`src/rtl/result_monitor_pkg.sv`:
```
// Shared types and default sizes for the result-bus monitor.
// The entry timestamp field exists only when RESULT_MONITOR_TS_EN is defined.
package result_monitor_pkg;

   localparam int DEF_DATA_W = 16;
   localparam int DEF_TS_W   = 16;
   localparam int DEF_DEPTH  = 8;

   typedef enum logic [1:0] {
      IDLE  = 2'd0,
      PRIME = 2'd1,
      TRACK = 2'd2
   } mon_state_t;

   // Layout of one FIFO entry at the default widths; the top packs the same
   // {ts, data} order at its parameterized widths.
   typedef struct packed {
`ifdef RESULT_MONITOR_TS_EN
      logic [DEF_TS_W-1:0]   ts;
`endif
      logic [DEF_DATA_W-1:0] data;
   } mon_entry_t;

endpackage

```
`src/rtl/sync_fifo.sv`:
```
// First-word-fall-through FIFO with occupancy count; a push into a full FIFO
// is accepted when a pop happens on the same edge.
module sync_fifo
   import result_monitor_pkg::*;
#(
   parameter int W     = DEF_DATA_W,
   parameter int DEPTH = DEF_DEPTH,
   parameter int CW    = $clog2(DEPTH) + 1
) (
   input  logic          clk,
   input  logic          rst,
   input  logic          push,
   input  logic [W-1:0]  wdata,
   input  logic          pop,
   output logic [W-1:0]  rdata,
   output logic          full,
   output logic          empty,
   output logic [CW-1:0] count
);

   localparam int AW = $clog2(DEPTH);

   logic [DEPTH-1:0][W-1:0] mem_q;
   logic [AW-1:0]           wr_ptr_q, wr_ptr_d;
   logic [AW-1:0]           rd_ptr_q, rd_ptr_d;
   logic [CW-1:0]           cnt_q, cnt_d;
   logic                    do_push, do_pop;

   assign empty   = (cnt_q == '0);
   assign full    = (cnt_q == CW'(DEPTH));
   assign do_pop  = pop && !empty;
   assign do_push = push && (!full || do_pop);

   always_comb begin
      wr_ptr_d = wr_ptr_q;
      rd_ptr_d = rd_ptr_q;
      cnt_d    = cnt_q + CW'(do_push) - CW'(do_pop);
      if (do_push) wr_ptr_d = wr_ptr_q + AW'(1);
      if (do_pop)  rd_ptr_d = rd_ptr_q + AW'(1);
   end

   always_ff @(posedge clk or negedge rst) begin
      if (!rst) begin
         mem_q    <= '0;
         wr_ptr_q <= '0;
         rd_ptr_q <= '0;
         cnt_q    <= '0;
      end else begin
         if (do_push) mem_q[wr_ptr_q] <= wdata;
         wr_ptr_q <= wr_ptr_d;
         rd_ptr_q <= rd_ptr_d;
         cnt_q    <= cnt_d;
      end
   end

   assign rdata = mem_q[rd_ptr_q];
   assign count = cnt_q;

endmodule

```
`src/rtl/result_monitor.sv`:
```
// Result-bus change monitor: queues {timestamp, value} on every change of
// proc_data while armed. RESULT_MONITOR_TS_EN adds the timestamp counter.
module result_monitor
   import result_monitor_pkg::*;
#(
   parameter int DATA_W = DEF_DATA_W,
   parameter int TS_W   = DEF_TS_W,
   parameter int DEPTH  = DEF_DEPTH
) (
   input  logic                     clk,
   input  logic                     rst,
   input  logic [DATA_W-1:0]        proc_data,
   input  logic                     arm,
   output logic                     rd_valid,
   input  logic                     rd_ready,
   output logic [DATA_W-1:0]        rd_data,
   output logic [TS_W-1:0]          rd_time,
   output logic [$clog2(DEPTH):0]   count,
   output logic                     overflow,
   input  logic                     clr_ovf
);

   localparam int CW = $clog2(DEPTH) + 1;
`ifdef RESULT_MONITOR_TS_EN
   localparam int ENTRY_W = TS_W + DATA_W;
`else
   localparam int ENTRY_W = DATA_W;
`endif

   mon_state_t          state_q, state_d;
   logic [DATA_W-1:0]   prev_q, prev_d;
   logic                ovf_q, ovf_d;
   logic                ev, pop, drop, full, empty;
   logic [ENTRY_W-1:0]  wdata, rdata;

   // IDLE primes on the very edge arm is first seen, so the first armed edge
   // is captured; PRIME shares that behaviour as a safe entry state.
   always_comb begin
      state_d = state_q;
      prev_d  = prev_q;
      ev      = 1'b0;
      case (state_q)
         IDLE, PRIME: begin
            if (arm) begin
               ev      = 1'b1;
               prev_d  = proc_data;
               state_d = TRACK;
            end else begin
               state_d = IDLE;
            end
         end
         TRACK: begin
            if (!arm) begin
               state_d = IDLE;
            end else if (proc_data != prev_q) begin
               ev     = 1'b1;
               prev_d = proc_data;
            end
         end
         default: state_d = IDLE;
      endcase
   end

   assign pop  = rd_valid && rd_ready;
   assign drop = ev && full && !pop;

   // A drop in the same cycle as clr_ovf keeps the flag set.
   always_comb begin
      ovf_d = ovf_q;
      if (clr_ovf) ovf_d = 1'b0;
      if (drop)    ovf_d = 1'b1;
   end

   always_ff @(posedge clk or negedge rst) begin
      if (!rst) begin
         state_q <= IDLE;
         prev_q  <= '0;
         ovf_q   <= 1'b0;
      end else begin
         state_q <= state_d;
         prev_q  <= prev_d;
         ovf_q   <= ovf_d;
      end
   end

`ifdef RESULT_MONITOR_TS_EN
   logic [TS_W-1:0] ts_q, ts_d;

   assign ts_d = ts_q + TS_W'(1);

   always_ff @(posedge clk or negedge rst) begin
      if (!rst) ts_q <= '0;
      else      ts_q <= ts_d;
   end

   assign wdata   = {ts_q, proc_data};
   assign rd_time = rdata[ENTRY_W-1 -: TS_W];
   assign rd_data = rdata[DATA_W-1:0];
`else
   assign wdata   = proc_data;
   assign rd_time = '0;
   assign rd_data = rdata;
`endif

   sync_fifo #(
      .W     (ENTRY_W),
      .DEPTH (DEPTH),
      .CW    (CW)
   ) u_fifo (
      .clk   (clk),
      .rst   (rst),
      .push  (ev),
      .wdata (wdata),
      .pop   (pop),
      .rdata (rdata),
      .full  (full),
      .empty (empty),
      .count (count)
   );

   assign rd_valid = !empty;
   assign overflow = ovf_q;

endmodule

```
`config.mk`:
```
export PLATFORM = asap7
export DESIGN_NAME = result_monitor
export DESIGN_NICKNAME = d
export VERILOG_FILES = /design/src/rtl/result_monitor_pkg.sv /design/src/rtl/sync_fifo.sv /design/src/rtl/result_monitor.sv
export SDC_FILE = /design/constraint.sdc
export NUM_CORES = 1
export LEC_CHECK = 0
export BUFFER_PORTS_ARGS = -buffer_cell BUFx4_ASAP7_75t_R
export CAP_MARGIN = 20
export CORE_MARGIN = 1.2
export CORE_UTILIZATION = 55
export CORNER = WC
export CTS_CLUSTER_DIAMETER = 20
export DETAILED_ROUTE_END_ITERATION = 8
export GPL_TIMING_DRIVEN = 0
export HOLD_SLACK_MARGIN = 2.0
export PLACE_DENSITY_LB_ADDON = 0.3
export SYNTH_ARGS = -nofsm -noshare
export SYNTH_HDL_FRONTEND = slang
export SYNTH_SLANG_ARGS = --single-unit
```
`constraint.sdc`:
```
# times in ps, capacitances in fF
create_clock -name clk -period 1345 [get_ports clk]
set_input_delay 134.5 -clock clk [delete_from_list [all_inputs] [get_ports clk]]
set_output_delay 134.5 -clock clk [all_outputs]
set_load 0.5 [all_outputs]
```
==> results of run 1 <==
==> power by group through the flow <==
stage | Sequential [uW] | Combinational, uW | Clock, uW
6_report | 217 | 282 | 97.0
5_1_grt | 220 | 296 | 100
4_1_cts | 217 | 282 | 96.8
3_5_place_dp | 219 | 282 | 0
3_3_place_gp | 218 | 278 | 0
2_1_floorplan | 214 | 228 | 0
==> per-stage QoR <==
stage	hold slack, ps	setup WS, ps	area, um^2	std cells	total power (uW)
6_report	11.2	639	154	1217	596
5_1_grt	6.08	625	154	1217	616
4_1_cts	14.6	643	154	1217	596
3_5_place_dp	84.3	741	148	1185	500
3_3_place_gp	82.4	744	147	1183	496
2_1_floorplan	78.8	809	141	1038	442
==> worst max path at each step <==
| stage | endpoint | slack, ps | from |
|---|---|---|---|
| after floorplan | u_fifo.count[2] | 809 | proc_data[14] |
| after global placement | u_fifo.count[2] | 744 | proc_data[2] |
| after detailed placement | u_fifo.count[2] | 741 | proc_data[2] |
| after CTS | rd_data[5] | 643 | u_fifo.rd_ptr_q[1] |
| after global routing | rd_data[5] | 625 | u_fifo.rd_ptr_q[1] |
| final | rd_data[5] | 639 | u_fifo.rd_ptr_q[1] |
==> cell usage after synthesis, types with 2 or more instances <==
library cell,count
BUFx5,3
OA211x2,48
XOR2x2,10
AOI22x1,2
AO21x1,19
INVx1,64
BUFx6f,18
XNOR2x2,5
BUFx12f,16
OR4x1,8
AND4x1,5
AOI21x1,2
BUFx2,47
OR2x2,21
AND5x1,2
BUFx3,13
DFFASRHQNx1,156
NAND2x1,52
AND2x2,3
AND3x1,2
NOR2x1,4
OA21x2,160
OAI21x1,159
OR2x6,5
BUFx4f,7
OR3x1,22
==> layer usage <==
layer  up-vias  part of all wire [%]
M1        3223                     -
M2        5173                    34
M3         586                    53
M4          56                    11
M5           2                   1.7
M6           0                     0
M7           -                     0
==> cell families (layout without fill, tap and decap cells) <==
family          after synthesis  in the layout
xor+xnor                     17             17
fa+ha+maj                     1              1
other cells                   2            172
flops                       156            156
simple gates                128            128
buf+inv                     169            234
compound gates              395            395
==> sequential cells by signal (all words and copies together), names as in the netlist <==
name	cells
state_q	1
u_fifo.count	4
u_fifo.mem_q	128
overflow	1
prev_q	16
u_fifo.wr_ptr_q	3
u_fifo.rd_ptr_q	3
==> layout make-up <==
class                      count  area [um^2]
timing repair buffer          33         4.11
fill                        1214         84.3
buffer                       105         12.7
sequential                   156         59.1
inverter                      64         2.80
tap                          114         3.32
clock inverter                12         2.25
clock buffer                  20         3.85
tie                          172         7.52
multi-input combinational    541         58.6
==> worst max-delay path: cells and delay by family, from the launching register on <==
family	cells	cell delay, ps
DFF	1	98
AOI/OAI and AO/OA	3	137
buffers and inverters	3	185
and+or+nand+nor	1	23
==> reports/qor.yml, run 1 <==
drt:
  wl_per_cell_um: 2.31
  via_count: 9040
  wl_m4_um: 300
  wl_m2_um: 960
  drc: 0
  ant_nets: 0
  drtIter0Drc: 184
  vias_per_cell: 7.43
  drt_first_pass_iters: 4
  dr_wl_m3_mm: 1.51
  wirelength_mm: 2.82
cells_and_area:
  nets: 1112
  syn2layout_area_growth_pct: 15.7
  drive_above_1_share_pct: 38.8
  final_cell_mix: "OA21x2 (160), OAI21x1 (159), DFFASRHQNx1 (156), TIEHIx1 (156), INVx1 (64)"
  final_common_cell: "OA21x2"
  finish.utilization_pct: 64.7
  n_antenna_cell: 0
yosys:
  yosysTopAreaCell: "DFFASRHQNx1"
  synthTopCellsByArea: "DFFASRHQNx1 (44%), OAI21x1 (14%), OA21x2 (12%)"
  synth-seq-area-share_pct: 44.4
  synthAdderAreaFrac_pct: 0.153
  synth_comb_area_leader: "compound AO/OA/AOI/OAI gates"
  yosys.area_share.simple_pct: 9.15
  synth_flop_cell: "DFFASRHQNx1"
  synth_compound_area_share_pct: 32.6
  postSynthCellCount: 868
  synth-async-reset-ratio_pct: 100
  yosysWarnings: 1
  synthXorXnorAreaFrac_pct: 2.07
  netlist_area_um2: 133
  synth-seq-cells: 156
  synth_cell_types: 41
  synth_area_per_cell_um2: 0.154
  yosys.area.top_type_share_pct: 44.4
critical_path:
  reg2reg_setup_slack_ps: 817
  worstReg2RegStart: "prev_q[0]"
  critPathCaptureType: "output port"
  crit_type: "reg -> out"
  cp.required_ps: 1211
  cp-start-kind: "flip-flop"
  worst_path_most_repeated_cell: "BUFx2"
  worstReg2RegEnd: "u_fifo.count[2]"
  reg2regPathDepth: 8
  arrival_ps: 572
  critPathMaxStageDelay_ps: 98
  path_max_fanout: 10
  cpMaxStageDelayCell: "DFFASRHQNx1"
  path_cells: "BUFx2 -> BUFx2 -> NAND2x1 -> OA211x2 -> AO21x1 -> OA21x2 -> BUFx4"
power:
  power_frac_seq_pct: 36.4
  power.density_nw_per_um2: 3870
  p_leak_uw: 1.60
  internal-power_uw: 391
  switching_share_pct: 34.1
  peakVddDrop_uv: 1250
  combinationalPowerShare_pct: 47.4
  pwr-share-clk_pct: 16.3
  p_sw_uw: 203
clock_tree:
  cts_max_level: 4
  cts_resized: 0
  cts_tree: "built"
  clock-sinks: 156
  clk_latency_ps: 128
  clk_pin_slew_ps: 25
  clockRootBuffer: "BUFx4"
  cts_setup_buffers: 0
  cts_buffers: 17
  clockBufferDepth: 2
  ctsHoldBuffers: 0
global_route:
  grt-busiest-layer: "M2"
  grt_pass1_vias: 8030
  grt_overflow: 0
  grt_max_degree: 58
  grt_use_m4_pct: 2.20
  grt_pass1_wl_mm: 4.38
  use_m2_pct: 24.7
  grt.m3_usage_pct: 23.3
  gr-usage-all-layers_pct: 10.7
place:
  gp_congestion: 0.564
  dp_hpwl_mm: 2.09
  io_buffer_count: 31
timing:
  period_needed_ps: 706
  skew_ps: 10.3
  max_clock_freq_ghz: 1.42
  tns_ps: 0
  period_share_pct: 52.5
  rsz0062_at_grt: "no"
  tightest_slew_ps: 129
  max_slew_margin_pct: 59.7
  setup_violations: 0
  hold_viol_final: 0
  slew_violations: 0
die:
  die_x_um: 18.0
  core_area_um2: 239
  chipHeight_um: 18.0
  initial_core_util_pct: 55.9
  ios: 59
  dieArea_um2: 323
  row_count: 57
run_status:
  status: "finished, final reports clean"
hold_path:
  hp-class: "in -> async"
run:
  maxCapViolations: 0
Power figures use the tool's default switching activity.
==> run 2, diff against run 1 <==
- clock period: 1345 -> 580 ps (I/O delays scaled with it)
==> reports/qor.yml, run 2 (synthesized netlist as in run 1, its figures left out) <==
cells_and_area:
  largest_register: "u_fifo.mem_q"  # unchanged
  fillCellCount: 1195  # was 1214
  final_common_cell: "OA21x2"  # unchanged
  nets: 1149  # was 1112
  syn2layout_area_growth_pct: 18.6  # was 15.7%
  drive_above_1_share_pct: 41.0  # was 38.8%
  n_antenna_cell: 0  # unchanged
  multiInputGateArea_um2: 58.6  # unchanged
  largest_register_ffs: 128  # unchanged
  final_cell_mix: "OA21x2 (160), OAI21x1 (159), DFFASRHQNx1 (156), TIEHIx1 (156), BUFx2 (65)"  # was OA21x2 (160), OAI21x1 (159), DFFASRHQNx1 (156), TIEHIx1 (156), INVx1 (64)
  final_cell_count_no_fill: 1254  # was 1217
  layout.area.seq_um2: 59.1  # unchanged
clock_tree:
  cts_buffers: 17  # unchanged
  cts_tree: "built"  # unchanged
  clock-sinks: 156  # unchanged
  clockBufferDepth: 2  # unchanged
  cts_max_level: 4  # unchanged
  clk_pin_slew_ps: 25  # about the same
  clockRootBuffer: "BUFx4"  # unchanged
  clk_latency_ps: 128  # about the same
timing:
  max_slew_margin_pct: 57.9  # was 59.7%
  setup_violations: 0  # unchanged
  max_clock_freq_ghz: 1.75
  rsz0062_at_grt: "yes"  # was no
  period_share_pct: 98.4
  slew_violations: 0  # unchanged
  hold_viol_final: 0  # unchanged
  holdWs_ps: 6.33  # was 11.2 ps
  tightest_slew_ps: 135  # was 129 ps
  period_needed_ps: 571
  skew_ps: 10.4  # was 10.3 ps
critical_path:
  cp-start-kind: "flip-flop"  # unchanged
  path_max_fanout: 10  # unchanged
  critPathCaptureType: "output port"  # unchanged
  arrival_ps: 513  # was 572 ps
  cp.required_ps: 522  # was 1211 ps
  crit_type: "reg -> out"  # unchanged
die:
  ios: 59  # unchanged
  row_count: 57  # unchanged
  initial_core_util_pct: 55.9  # unchanged
  die_x_um: 18.0  # unchanged
  dieArea_um2: 323  # unchanged
  core_area_um2: 239  # unchanged
  chipHeight_um: 18.0  # unchanged
drt:
  drc: 0  # unchanged
  via_count: 9278  # was 9040
  wirelength_mm: 2.90  # was 2.82 mm
  drt_first_pass_iters: 4  # unchanged
  vias_per_cell: 7.40  # was 7.43
  drtIter0Drc: 180  # was 184
  wl_per_cell_um: 2.31  # about the same
  ant_nets: 0  # unchanged
place:
  gp_congestion: 0.564  # unchanged
  io_buffer_count: 31  # unchanged
  dp_hpwl_mm: 2.09  # unchanged
  place_inst: 1185  # unchanged
power:
  power.density_nw_per_um2: 8920  # was 3870 nW/um^2
  peakVddDrop_uv: 2960  # was 1250 uV
  p_leak_uw: 1.67  # was 1.60 uW
run:
  maxCapViolations: 0  # unchanged
global_route:
  gr-usage-all-layers_pct: 10.9  # was 10.7%
  grt_pass1_vias: 8142  # was 8030
  grt_overflow: 0  # unchanged
  grt_pass1_wl_mm: 4.44  # was 4.38 mm
  grt_max_degree: 58  # unchanged
run_status:
  status: "finished, final reports clean"  # unchanged
hold_path:
  hp-class: "in -> async"  # unchanged
[run 2: power breakdown]
| part | internal (uW) | switching [uW] | total [uW] |
|---|---|---|---|
| combinational | 402 | 279 | 682 |
| sequential | 409 | 93.6 | 503 |
| clock | 118 | 106 | 224 |
| total | 929 | 479 | 1410 |
[run 2: timing repair]
item | CTS | global route
endpoints found under the hold margin | 147 | 6
setup endpoints to repair | 16 | 16
hold buffers | 28 | 3
cloned | 0 | 2
setup buffers | 0 | 4
[run 2: worst paths after layout]
kind                                     from                 end  slack (ps)  cells after the start
setup / recovery           u_fifo.rd_ptr_q[1]         rd_data[13]           9                      7
hold / removal                            rst    u_fifo.mem_q[55]           6                      4
setup reg to reg                    prev_q[0]     u_fifo.count[2]          50                      8
hold reg to reg             u_fifo.mem_q[104]   u_fifo.mem_q[104]         101                      2
max in group asynchronous                 rst           prev_q[2]         457                      5
min in group clk                     rd_ready  u_fifo.rd_ptr_q[0]           7                      3
[run 2: metrics by stage]
step | instance area [um^2] | utilization, % | setup WS, ps | total power [uW] | setup TNS [ps]
4_1_cts | 157 | 65.7 | 1.64 | 1390 | 0
5_1_grt | 158 | 66.3 | -5.34 | 1460 | -18.9
3_3_place_gp | 147 | 61.7 | 55.3 | 1150 | 0
6_report | 158 | 66.3 | 9.01 | 1410 | 0
3_5_place_dp | 148 | 62.1 | 52.5 | 1160 | 0
2_1_floorplan | 141 | - | 80.9 | 1020 | 0
[run 2: critical path, cell delays in order (launching register included)]
cell and delay (ps):
DFFASRHQNx1 109, BUFx3 46, BUFx6f 37, NAND2x1 16
OA211x2 56, AO21x1 41, OA21x2 39, BUFx4 39
[run 2: routing by layer]
layer / global-route usage, % / up-vias / wire, um
M2: 25.0 / 5263 / 980
M3: 23.8 / 662 / 1560
M7: 0 / - / 0
M1: - / 3297 / -
M5: 1.92 / 0 / 48
M6: 0 / 0 / 0
M4: 2.19 / 56 / 315
[run 2: final cells by class]
cell class | instances | area share (%)
tie cells | 172 | 4.76
plain buffers | 105 | 8.54
multi-input cells | 541 | 37.1
clock inverters | 12 | 1.42
repair buffers | 70 | 4.44
inverters | 64 | 1.80
clock buffers | 20 | 2.44
flip-flops and latches | 156 | 37.4
well taps | 114 | 2.10
==> run 3, diff against run 2 <==
- BUFFER_PORTS_ARGS: -buffer_cell BUFx4_ASAP7_75t_R -> not set
- DONT_BUFFER_PORTS: not set -> 1
==> reports/qor.yml, run 3 (synthesized netlist as in run 1, its figures left out) <==
critical_path:
  crit_start: "u_fifo.rd_ptr_q[0]"  # was u_fifo.rd_ptr_q[1]
  critPathMaxStageDelay_ps: 81  # was 109 ps
  cp-start-kind: "flip-flop"  # unchanged
  reg2reg_setup_slack_ps: 50  # about the same
  critPathCaptureType: "output port"  # unchanged
  path_max_fanout: 10  # unchanged
  crit_type: "reg -> out"  # unchanged
  cp-endpoint: "rd_data[12]"  # was rd_data[13]
  path_cells: "BUFx2 -> BUFx3 -> NAND2x1 -> OA211x2 -> OR3x1 -> OA21x2"  # was BUFx3 -> BUFx6f -> NAND2x1 -> OA211x2 -> AO21x1 -> OA21x2 -> BUFx4
  cp.required_ps: 522  # about the same
  arrival_ps: 501  # was 513 ps
  cpMaxStageDelayCell: "DFFASRHQNx1"  # unchanged
  worstReg2RegEnd: "u_fifo.count[2]"  # unchanged
  reg2regPathDepth: 8  # unchanged
  worstReg2RegStart: "prev_q[13]"  # was prev_q[0]
clock_tree:
  cts_buffers: 17  # unchanged
  clock-sinks: 156  # unchanged
  clockBufferDepth: 2  # unchanged
  cts_max_level: 4  # unchanged
  clk_latency_ps: 128  # about the same
  cts_setup_buffers: 0  # unchanged
  clockRootBuffer: "BUFx4"  # unchanged
  cts_tree: "built"  # unchanged
  clk_pin_slew_ps: 25  # about the same
cells_and_area:
  largest_register: "u_fifo.mem_q"  # unchanged
  fin_area_um2: 154  # was 158 um^2
  drive_above_1_share_pct: 39.6  # was 41.0%
  final_cell_mix: "OA21x2 (160), OAI21x1 (159), DFFASRHQNx1 (156), TIEHIx1 (156), BUFx2 (86)"  # was OA21x2 (160), OAI21x1 (159), DFFASRHQNx1 (156), TIEHIx1 (156), BUFx2 (65)
  fillCellCount: 1188  # was 1195
  final_common_cell: "OA21x2"  # unchanged
  largest_register_ffs: 128  # unchanged
  n_antenna_cell: 0  # unchanged
  syn2layout_area_growth_pct: 15.7  # was 18.6%
  nets: 1126  # was 1149
run:
  maxCapViolations: 0  # unchanged
hold_path:
  hp-class: "in -> reg"  # was in -> async
timing:
  max_slew_margin_pct: 63.2  # was 57.9%
  tightest_slew_ps: 118  # was 135 ps
  setup_slack_ps: 20.9  # was 9.01 ps
  skew_ps: 11.2  # was 10.4 ps
  rsz0062_at_grt: "no"  # was yes
  period_needed_ps: 559  # was 571 ps
  tns_ps: 0  # unchanged
  max_clock_freq_ghz: 1.79  # was 1.75 GHz
  hold_viol_final: 0  # unchanged
  setup_violations: 0  # unchanged
  slew_violations: 0  # unchanged
  period_share_pct: 96.4  # was 98.4%
place:
  io_buffer_count: 0  # was 31
  placement.cell_area_um2: 144  # was 148 um^2
  gp_congestion: 0.571  # was 0.564
  dp_slack_ps: 54.3  # was 52.5 ps
  dp_hpwl_mm: 2.03  # was 2.09 mm
die:
  dieArea_um2: 323  # unchanged
  initial_core_util_pct: 55.9  # unchanged
  chipHeight_um: 18.0  # unchanged
  die_x_um: 18.0  # unchanged
  core_area_um2: 239  # unchanged
  ios: 59  # unchanged
  row_count: 57  # unchanged
global_route:
  grt_overflow: 0  # unchanged
  grt_pass1_wl_mm: 4.50  # was 4.44 mm
  grt_pass1_vias: 8043  # was 8142
  grt_max_degree: 157  # was 58
  gr-usage-all-layers_pct: 11.1  # was 10.9%
drt:
  ant_nets: 0  # unchanged
  vias_per_cell: 7.47  # was 7.40
  wl_per_cell_um: 2.36  # was 2.31 um
  drt_first_pass_iters: 4  # unchanged
  drtIter0Drc: 198  # was 180
  wirelength_mm: 2.91  # was 2.90 mm
  via_count: 9199  # was 9278
  drc: 0  # unchanged
run_status:
  status: "finished, final reports clean"  # unchanged
power:
  p_leak_uw: 1.60  # was 1.67 uW
  peakVddDrop_uv: 3300  # was 2960 uV
  power.density_nw_per_um2: 8710  # was 8920 nW/um^2
## run 3: cell count changes in the layout (fill, tap and decap cells not counted), moves of 2 or more
cell,delta
BUFx4,-30
BUFx2,+21
BUFx6f,-8
BUFx3,-3
BUFx4f,-3
CKINVDCx5p33,-3
BUFx8,+2
INVx1,+2
INVx3,-2
INVx6,+2
## run 3: critical path: cells and delay by family, from the launching register on
| family | cells | cell delay, ps |
|---|---|---|
| flops | 1 | 81 |
| simple gates | 2 | 71 |
| compound gates | 2 | 88 |
| buf+inv | 2 | 129 |
## run 3: worst min path at each step
stage / startpoint / to / slack [ps] / depth (start not counted)
2_1_floorplan: rst / overflow / 30 / 0
3_5_place_dp: rst / u_fifo.mem_q[39] / 35 / 0
6_report: proc_data[2] / prev_q[2] / 9 / 3
5_1_grt: proc_data[0] / prev_q[0] / 4 / 3
3_3_place_gp: rst / u_fifo.mem_q[39] / 35 / 0
4_1_cts: proc_data[13] / prev_q[13] / 4 / 3
## run 3: final cells by class
cell class / count / area [um^2] / share of cell area [%]
Sequential cell: 156 / 59.1 / 38.4
Tap cell: 114 / 3.32 / 2.16
Clock buffer: 20 / 3.92 / 2.54
Buffer: 105 / 12.8 / 8.27
Timing Repair Buffer: 47 / 4.26 / 2.76
Clock inverter: 12 / 1.88 / 1.22
Multi-Input combinational cell: 541 / 58.6 / 38.0
Inverter: 64 / 2.80 / 1.82
Tie cell: 172 / 7.52 / 4.88
## run 3: layer usage
layer / global-route usage (%) / routed length [um] / vias to the layer above
M5: 1.82 / 45 / 2
M1: - / - / 3250
M2: 26.3 / 997 / 5223
M4: 2.10 / 317 / 54
M3: 23.6 / 1540 / 670
M7: 0 / 0 / -
M6: 0 / 3 / 0
## run 3: power breakdown
group | switching (uW) | internal [uW] | total, uW
Combinational | 269 | 343 | 614
Clock | 107 | 120 | 228
Sequential | 92.5 | 409 | 502
## run 3: through the flow
step / std cells / utilization (%) / hold WS (ps) / total power [uW]
2_1_floorplan: 1038 / - / 29.8 / 1020
3_3_place_gp: 1152 / 60.4 / 34.9 / 1100
3_5_place_dp: 1152 / 60.4 / 34.9 / 1100
4_1_cts: 1220 / 64.0 / 4.38 / 1340
5_1_grt: 1231 / 64.6 / 4.12 / 1390
6_report: 1231 / 64.6 / 9.10 / 1340
## run 3: what timing repair did
action	CTS	global route
hold buffers	36	9
pin swaps	0	0
setup endpoints to repair	10	13
hold endpoints to repair	307	50
